$ cat config.mk
export PLATFORM = asap7
export DESIGN_NAME = mult_arbiter
export DESIGN_NICKNAME = d
export VERILOG_FILES = /design/src/rtl/mult_pkg.sv /design/src/rtl/multiplier_4x4.sv /design/src/rtl/mult_arbiter.sv
export SDC_FILE = /design/constraint.sdc
export NUM_CORES = 1
export LEC_CHECK = 0
export ABC_CLOCK_PERIOD_IN_PS = 560
export CAP_MARGIN = 20
export CORE_MARGIN = 1
export CORE_UTILIZATION = 40
export CORNER = TC
export CTS_CLUSTER_DIAMETER = 20
export DETAILED_ROUTE_END_ITERATION = 10
export DONT_BUFFER_PORTS = 1
export GPL_ROUTABILITY_DRIVEN = 0
export SKIP_LAST_GASP = 1
export SLEW_MARGIN = 30
export SYNTH_ARGS = -nofsm -noshare
export SYNTH_HDL_FRONTEND = slang
export SYNTH_SLANG_ARGS = --single-unit
$ cat constraint.sdc
# times in ps, capacitances in fF
create_clock -name clk -period 560 [get_ports clk]
set_input_delay 112 -clock clk [delete_from_list [all_inputs] [get_ports clk]]
set_output_delay 112 -clock clk [all_outputs]
set_load 0.5 [all_outputs]
$ cat src/rtl/mult_pkg.sv
// -----------------------------------------------------------------------------
// mult_pkg
// Shared definitions for the arbitrated 4x4 multiplier:
//   - operand / product / requester-index widths
//   - FSM state encoding used by mult_arbiter
//   - ring-increment helper for the round-robin pointer
// -----------------------------------------------------------------------------
package mult_pkg;

   // Operand width of each multiplicand / multiplier.
   localparam int OPND_W = 4;

   // Full-width unsigned product; never truncated.
   localparam int PROD_W = 2 * OPND_W;

   // Width of a requester index (supports up to 8 requesters).
   localparam int ID_W = 3;

   // Width of the completed-response counter.
   localparam int CNT_W = 8;

   typedef enum logic [1:0] {
      IDLE = 2'd0,
      CALC = 2'd1,
      RESP = 2'd2
   } state_t;

   // Next index after idx on a ring of n entries (n-1 wraps to 0).
   function automatic logic [ID_W-1:0] ring_inc(input logic [ID_W-1:0] idx,
                                                input int              n);
      logic [ID_W-1:0] nxt;
      if (int'(idx) >= (n - 1)) begin
         nxt = '0;
      end else begin
         nxt = idx + 1'b1;
      end
      return nxt;
   endfunction

endpackage

$ cat src/rtl/multiplier_4x4.sv
// -----------------------------------------------------------------------------
// multiplier_4x4
// Purely combinational unsigned 4x4 multiplier.
// Ports:
//   A : input  [3:0]  multiplicand
//   B : input  [3:0]  multiplier
//   P : output [7:0]  full unsigned product A*B
// -----------------------------------------------------------------------------
module multiplier_4x4
   import mult_pkg::*;
(
   input  logic [OPND_W-1:0] A,
   input  logic [OPND_W-1:0] B,
   output logic [PROD_W-1:0] P
);

   // Widen both operands first so the product is evaluated at full width.
   assign P = PROD_W'(A) * PROD_W'(B);

endmodule

$ cat src/rtl/mult_arbiter.sv
// -----------------------------------------------------------------------------
// mult_arbiter
// N_REQ requesters share one 4x4 multiplier. A round-robin arbiter grants one
// requester while idle, its operands are captured, the product is registered
// one cycle later and then presented with a valid/ready handshake. Only one
// operation is ever in flight.
// Ports:
//   clk        : input              rising-edge clock
//   rst        : input              synchronous active-high reset
//   req_valid  : input  [N_REQ-1:0] per-requester request
//   req_a      : input  [4*N_REQ-1:0] multiplicands, requester i at [4i+3:4i]
//   req_b      : input  [4*N_REQ-1:0] multipliers,   requester i at [4i+3:4i]
//   req_ready  : output [N_REQ-1:0] one-hot grant (combinational, IDLE only)
//   rsp_valid  : output             result available (RESP state)
//   rsp_p      : output [7:0]       unsigned product
//   rsp_id     : output [2:0]       owner of rsp_p
//   rsp_ready  : input              consumer accepts the result
//   op_count   : output [7:0]       completed responses, wraps 255->0
// -----------------------------------------------------------------------------
module mult_arbiter
   import mult_pkg::*;
#(
   parameter int N_REQ = 4
)
(
   input  logic                    clk,
   input  logic                    rst,
   input  logic [N_REQ-1:0]        req_valid,
   input  logic [OPND_W*N_REQ-1:0] req_a,
   input  logic [OPND_W*N_REQ-1:0] req_b,
   output logic [N_REQ-1:0]        req_ready,
   output logic                    rsp_valid,
   output logic [PROD_W-1:0]       rsp_p,
   output logic [ID_W-1:0]         rsp_id,
   input  logic                    rsp_ready,
   output logic [CNT_W-1:0]        op_count
);

   // ---------------------------------------------------------------------
   // State
   // ---------------------------------------------------------------------
   state_t              r_state;
   state_t              w_state_next;
   logic [ID_W-1:0]     r_ptr;
   logic [OPND_W-1:0]   r_a_q;
   logic [OPND_W-1:0]   r_b_q;
   logic [ID_W-1:0]     r_id_q;
   logic [PROD_W-1:0]   r_rsp_p;
   logic [ID_W-1:0]     r_rsp_id;
   logic [CNT_W-1:0]    r_op_count;

   // ---------------------------------------------------------------------
   // Arbitration signals
   // ---------------------------------------------------------------------
   logic [ID_W-1:0]     w_rot_idx [N_REQ];
   logic [N_REQ-1:0]    w_rot_valid;
   logic [OPND_W-1:0]   w_a_arr   [N_REQ];
   logic [OPND_W-1:0]   w_b_arr   [N_REQ];
   logic                w_found;
   logic [ID_W-1:0]     w_win_idx;
   logic [N_REQ-1:0]    w_grant_vec;
   logic [OPND_W-1:0]   w_win_a;
   logic [OPND_W-1:0]   w_win_b;
   logic                w_take;
   logic                w_done;
   logic [PROD_W-1:0]   w_prod;

   // ---------------------------------------------------------------------
   // Rotated view of the request vector: slot gi holds requester
   // (ptr + gi) mod N_REQ, so the first valid slot is the round-robin winner.
   // ---------------------------------------------------------------------
   genvar gi;
   generate
      for (gi = 0; gi < N_REQ; gi++) begin : g_rot
         localparam logic [ID_W:0] OFFS = (ID_W+1)'(gi);
         localparam logic [ID_W:0] NREQ = (ID_W+1)'(N_REQ);
         logic [ID_W:0] w_sum;

         assign w_sum = {1'b0, r_ptr} + OFFS;
         assign w_rot_idx[gi] = (w_sum >= NREQ) ? ID_W'(w_sum - NREQ)
                                                : w_sum[ID_W-1:0];
         // Shift-and-mask lookup keeps the index width independent of N_REQ.
         assign w_rot_valid[gi] = |(req_valid & (N_REQ'(1) << w_rot_idx[gi]));

         // Operand unpacking, requester gi
         assign w_a_arr[gi] = req_a[gi*OPND_W +: OPND_W];
         assign w_b_arr[gi] = req_b[gi*OPND_W +: OPND_W];
      end
   endgenerate

   // Priority pick over the rotated slots.
   always_comb begin
      w_found   = 1'b0;
      w_win_idx = '0;
      for (int k = 0; k < N_REQ; k++) begin
         if (!w_found && w_rot_valid[k]) begin
            w_found   = 1'b1;
            w_win_idx = w_rot_idx[k];
         end
      end
      w_grant_vec = w_found ? (N_REQ'(1) << w_win_idx) : '0;
   end

   // Winner's operands.
   always_comb begin
      w_win_a = '0;
      w_win_b = '0;
      for (int k = 0; k < N_REQ; k++) begin
         if (ID_W'(k) == w_win_idx) begin
            w_win_a = w_a_arr[k];
            w_win_b = w_b_arr[k];
         end
      end
   end

   // ---------------------------------------------------------------------
   // Shared multiplier; its inputs are the captured operands only, so later
   // req_* activity cannot disturb an accepted operation.
   // ---------------------------------------------------------------------
   multiplier_4x4 u_mult (
      .A (r_a_q),
      .B (r_b_q),
      .P (w_prod)
   );

   // ---------------------------------------------------------------------
   // FSM next-state / outputs
   // ---------------------------------------------------------------------
   always_comb begin
      w_state_next = r_state;
      req_ready    = '0;
      w_take       = 1'b0;
      w_done       = 1'b0;

      unique case (r_state)
         IDLE: begin
            if (w_found) begin
               req_ready    = w_grant_vec;
               w_take       = 1'b1;
               w_state_next = CALC;
            end
         end
         CALC: begin
            w_state_next = RESP;
         end
         RESP: begin
            if (rsp_ready) begin
               w_done       = 1'b1;
               w_state_next = IDLE;
            end
         end
         default: begin
            w_state_next = IDLE;
         end
      endcase

      // Reset wins: no grant is visible and nothing completes in this cycle.
      if (rst) begin
         req_ready    = '0;
         w_take       = 1'b0;
         w_done       = 1'b0;
         w_state_next = IDLE;
      end
   end

   // ---------------------------------------------------------------------
   // Sequential state
   // ---------------------------------------------------------------------
   always_ff @(posedge clk) begin
      if (rst) begin
         r_state    <= IDLE;
         r_ptr      <= '0;
         r_a_q      <= '0;
         r_b_q      <= '0;
         r_id_q     <= '0;
         r_rsp_p    <= '0;
         r_rsp_id   <= '0;
         r_op_count <= '0;
      end else begin
         r_state <= w_state_next;

         if (w_take) begin
            r_a_q  <= w_win_a;
            r_b_q  <= w_win_b;
            r_id_q <= w_win_idx;
            r_ptr  <= ring_inc(w_win_idx, N_REQ);
         end

         // Result register is loaded only from CALC, so it stays frozen
         // throughout RESP regardless of how long the consumer stalls.
         if (r_state == CALC) begin
            r_rsp_p  <= w_prod;
            r_rsp_id <= r_id_q;
         end

         if (w_done) begin
            r_op_count <= r_op_count + 1'b1;
         end
      end
   end

   assign rsp_valid = (r_state == RESP);
   assign rsp_p     = r_rsp_p;
   assign rsp_id    = r_rsp_id;
   assign op_count  = r_op_count;

endmodule

==> impl_metrics.toml <==
[run_status]
run_status = "finished clean"

[critical_path]
r2r_end = "rsp_p[6]$_SDFFE_PP0P_"
cp-start-kind = "flip-flop"
r2r_cells = 13
required_ps = 611
arrival_ps = 522
regToRegSetupSlack_ps = 90
worstSetupPathType = "reg -> reg"
path_max_fanout = 8
r2r-start = "r_a_q[2]$_SDFFE_PP0P_"
cp-end-kind = "flip-flop"

[clocking]
cts.path.max_buffers = 2
clockRootBuffer = "BUFx2"
cts_sinks = 32
cts_setup_buffers = 0
cts.htree.levels = 2
postCtsResizedCells = 0
clk_latency_ps = 51
cts_buffers = 5
cts_tree = "built"
cts_hold_buf = 0
clkTransAtPathRegs_ps = 35

[cells_and_area]
stdcell_area_um2 = 32.3
insertedDiodeCount = 0
layout_common_cells = "39 x INVx1, 32 x DFFHQNx1, 28 x OA211x2, 26 x AO21x1, 18 x NOR2x1"
drive_gt1_share_pct = 32.5
nets = 293
layout_commonest_cell = "INVx1"
n_fill_cell = 387
fin_util_pct = 42.7
area_delta_synth_final_pct = 3.75

[global_routing]
grt_pass1_wl_um = 856
overflow = 0
track_usage_pct = 5.82
grt_max_degree = 20
grt_pass1_vias = 1928

[sta]
tns_ps = 0
finalWorstSetupSlack_ps = 89.6
worst_pin_slew_ps = 106
setup_viol = 0
skew_ps = 4.71
fin_crit_sh_pct = 84.0
rsz0062_at_grt = "false"
finalMaxSlewViolations = 0
final_hold_viol_count = 0
layout_min_cycle_time_ps = 470
maxSlewHeadroom_pct = 67.0
hold_ws_ps = 63.0
fmax_ghz = 2.13

[synth]
synth_nets = 305
synth_compound_area_share_pct = 25.7
synth_simple_gate_area_share_pct = 22.4
seq_area_frac_synth_pct = 30.0
synth_area_leaders = "DFFHQNx1 30%, OA211x2 11%, AO21x1 7.3%"
synth_cell_types = 28
synth_top_area_cell = "DFFHQNx1"
synthAdderAreaFrac_pct = 4.36
yosys_warnings = 1
synth_xor_area_share_pct = 6.24
synth_top_area_share_pct = 30.0
syn_inst = 260
synth_comb_area_leader = "compound AO/OA/AOI/OAI gates"
ys.flop_type = "DFFHQNx1"
synth_seq_cells = 32
netlist_area_um2 = 31.1
syn_area_per_cell_um2 = 0.120
synthArstFlopShare_pct = 0

[die]
io_pins = 63
die_x_um = 10.8
die_h_um = 10.8
core-area_um2 = 75.6
fp.dieArea_um2 = 117
rows = 32
initial_utilization_pct = 41.1

[placement]
place.port_buffers = 0
placed_area_um2 = 31.4
dp_slack_ps = 93.7
dp_hpwl_um = 438

[drt]
wire_per_inst_um = 1.77
ant_nets = 0
drc_errors = 0
m2Wirelength_um = 218
initialDrtViolationCount = 60
avgViaCountPerCell = 6.65
wl_m3_um = 234
via_count = 2082
wl_m4_um = 80
wl_um = 554
drtPass1Iterations = 4

[job]
cap_violations = 0

[power_and_ir_drop]
vdd_ir_drop_max_v = 0.00141
powerDensity_nw_per_um2 = 6090
power.leakage_nw = 27.4

[min_path]
hold_path.startpoint = "rst"
hold_path_class = "in -> reg"
whs_endpoint = "rsp_p[7]$_SDFFE_PP0P_"
holdPathStages = 2
[per-layer routing]
metal / vias up / track usage [%] / share of wire (%)
M7: - / 0 / 0
M6: 0 / 0 / 0
M5: 0 / 1.96 / 3.8
M4: 20 / 3.96 / 14
M3: 121 / 10.3 / 42
M2: 1100 / 12.5 / 39
M1: 841 / - / -
[synthesized netlist by cell type, types with 4 or more instances]
| library cell | n |
|---|---|
| AND3x1 | 7 |
| AND2x2 | 10 |
| OR3x1 | 8 |
| NOR2x1 | 18 |
| DFFHQNx1 | 32 |
| OR2x2 | 8 |
| NAND2x1 | 17 |
| XOR2x2 | 4 |
| BUFx2 | 18 |
| AO222x2 | 8 |
| AO21x1 | 26 |
| INVx1 | 39 |
| OA211x2 | 28 |
| XNOR2x2 | 7 |
| OR5x1 | 4 |
| FAx1 | 6 |
[sequential cells by signal (all words and copies together) (netlist names)]
register,count
rsp_id,2
r_state,2
r_ptr,2
op_count,8
r_b_q,4
rsp_p,8
r_a_q,4
r_id_q,2
[kinds of logic after synthesis]
kind of cell	Yosys count
flops	32
compound gates	71
xor+xnor	12
buf+inv	60
simple gates	77
fa+ha+maj	7
other cells	1
[where the power goes]
group	internal (W)	switching [W]	leakage [nW]
registers	0.0000798	0.0000106	7.16
clock network	0.0000251	0.0000248	1.08
logic	0.0000294	0.0000266	19.2
[area by class of cell]
class / count / area, µm² / share of cell area (%)
clock buffers: 7 / 0.773 / 2.40
clock inverters: 1 / 0.102 / 0.316
inverters: 39 / 1.71 / 5.29
multi-input cells: 167 / 18.3 / 56.6
flip-flops and latches: 32 / 9.33 / 28.9
well taps: 64 / 1.87 / 5.79
tie cells: 1 / 0.0437 / 0.136
repair buffers: 2 / 0.175 / 0.542
[worst max-delay path by stage]
stage | start | to | slack, ps | depth (start not counted)
floorplan | r_b_q[2]$_SDFFE_PP0P_ | rsp_p[6]$_SDFFE_PP0P_ | 114 | 14
global placement | r_b_q[2]$_SDFFE_PP0P_ | rsp_p[6]$_SDFFE_PP0P_ | 102 | 13
detailed placement | r_a_q[2]$_SDFFE_PP0P_ | rsp_p[6]$_SDFFE_PP0P_ | 94 | 13
CTS | r_a_q[2]$_SDFFE_PP0P_ | rsp_p[6]$_SDFFE_PP0P_ | 91 | 13
global route | r_a_q[2]$_SDFFE_PP0P_ | rsp_p[6]$_SDFFE_PP0P_ | 72 | 13
finish | r_a_q[2]$_SDFFE_PP0P_ | rsp_p[6]$_SDFFE_PP0P_ | 90 | 13
[metrics by stage]
| stage | cells | power [W] |
|---|---|---|
| 2_1_floorplan | 260 | 0.000150 |
| 6_report | 313 | 0.000196 |
| 3_3_place_gp | 305 | 0.000150 |
| 3_5_place_dp | 305 | 0.000150 |
| 4_1_cts | 313 | 0.000198 |
| 5_1_grt | 313 | 0.000203 |
[worst max-delay path, cell delays in order, from the launching register on]
cell and delay [ps]:
DFFHQNx1 85, NOR2x1 29, XNOR2x2 35, XNOR2x2 38, FAx1 37, INVx1 20
FAx1 27, INVx1 17, FAx1 22, INVx1 17, FAx1 30, FAx1 47
OR3x1 32, OA211x2 35
(Power assumes the default switching activity.)
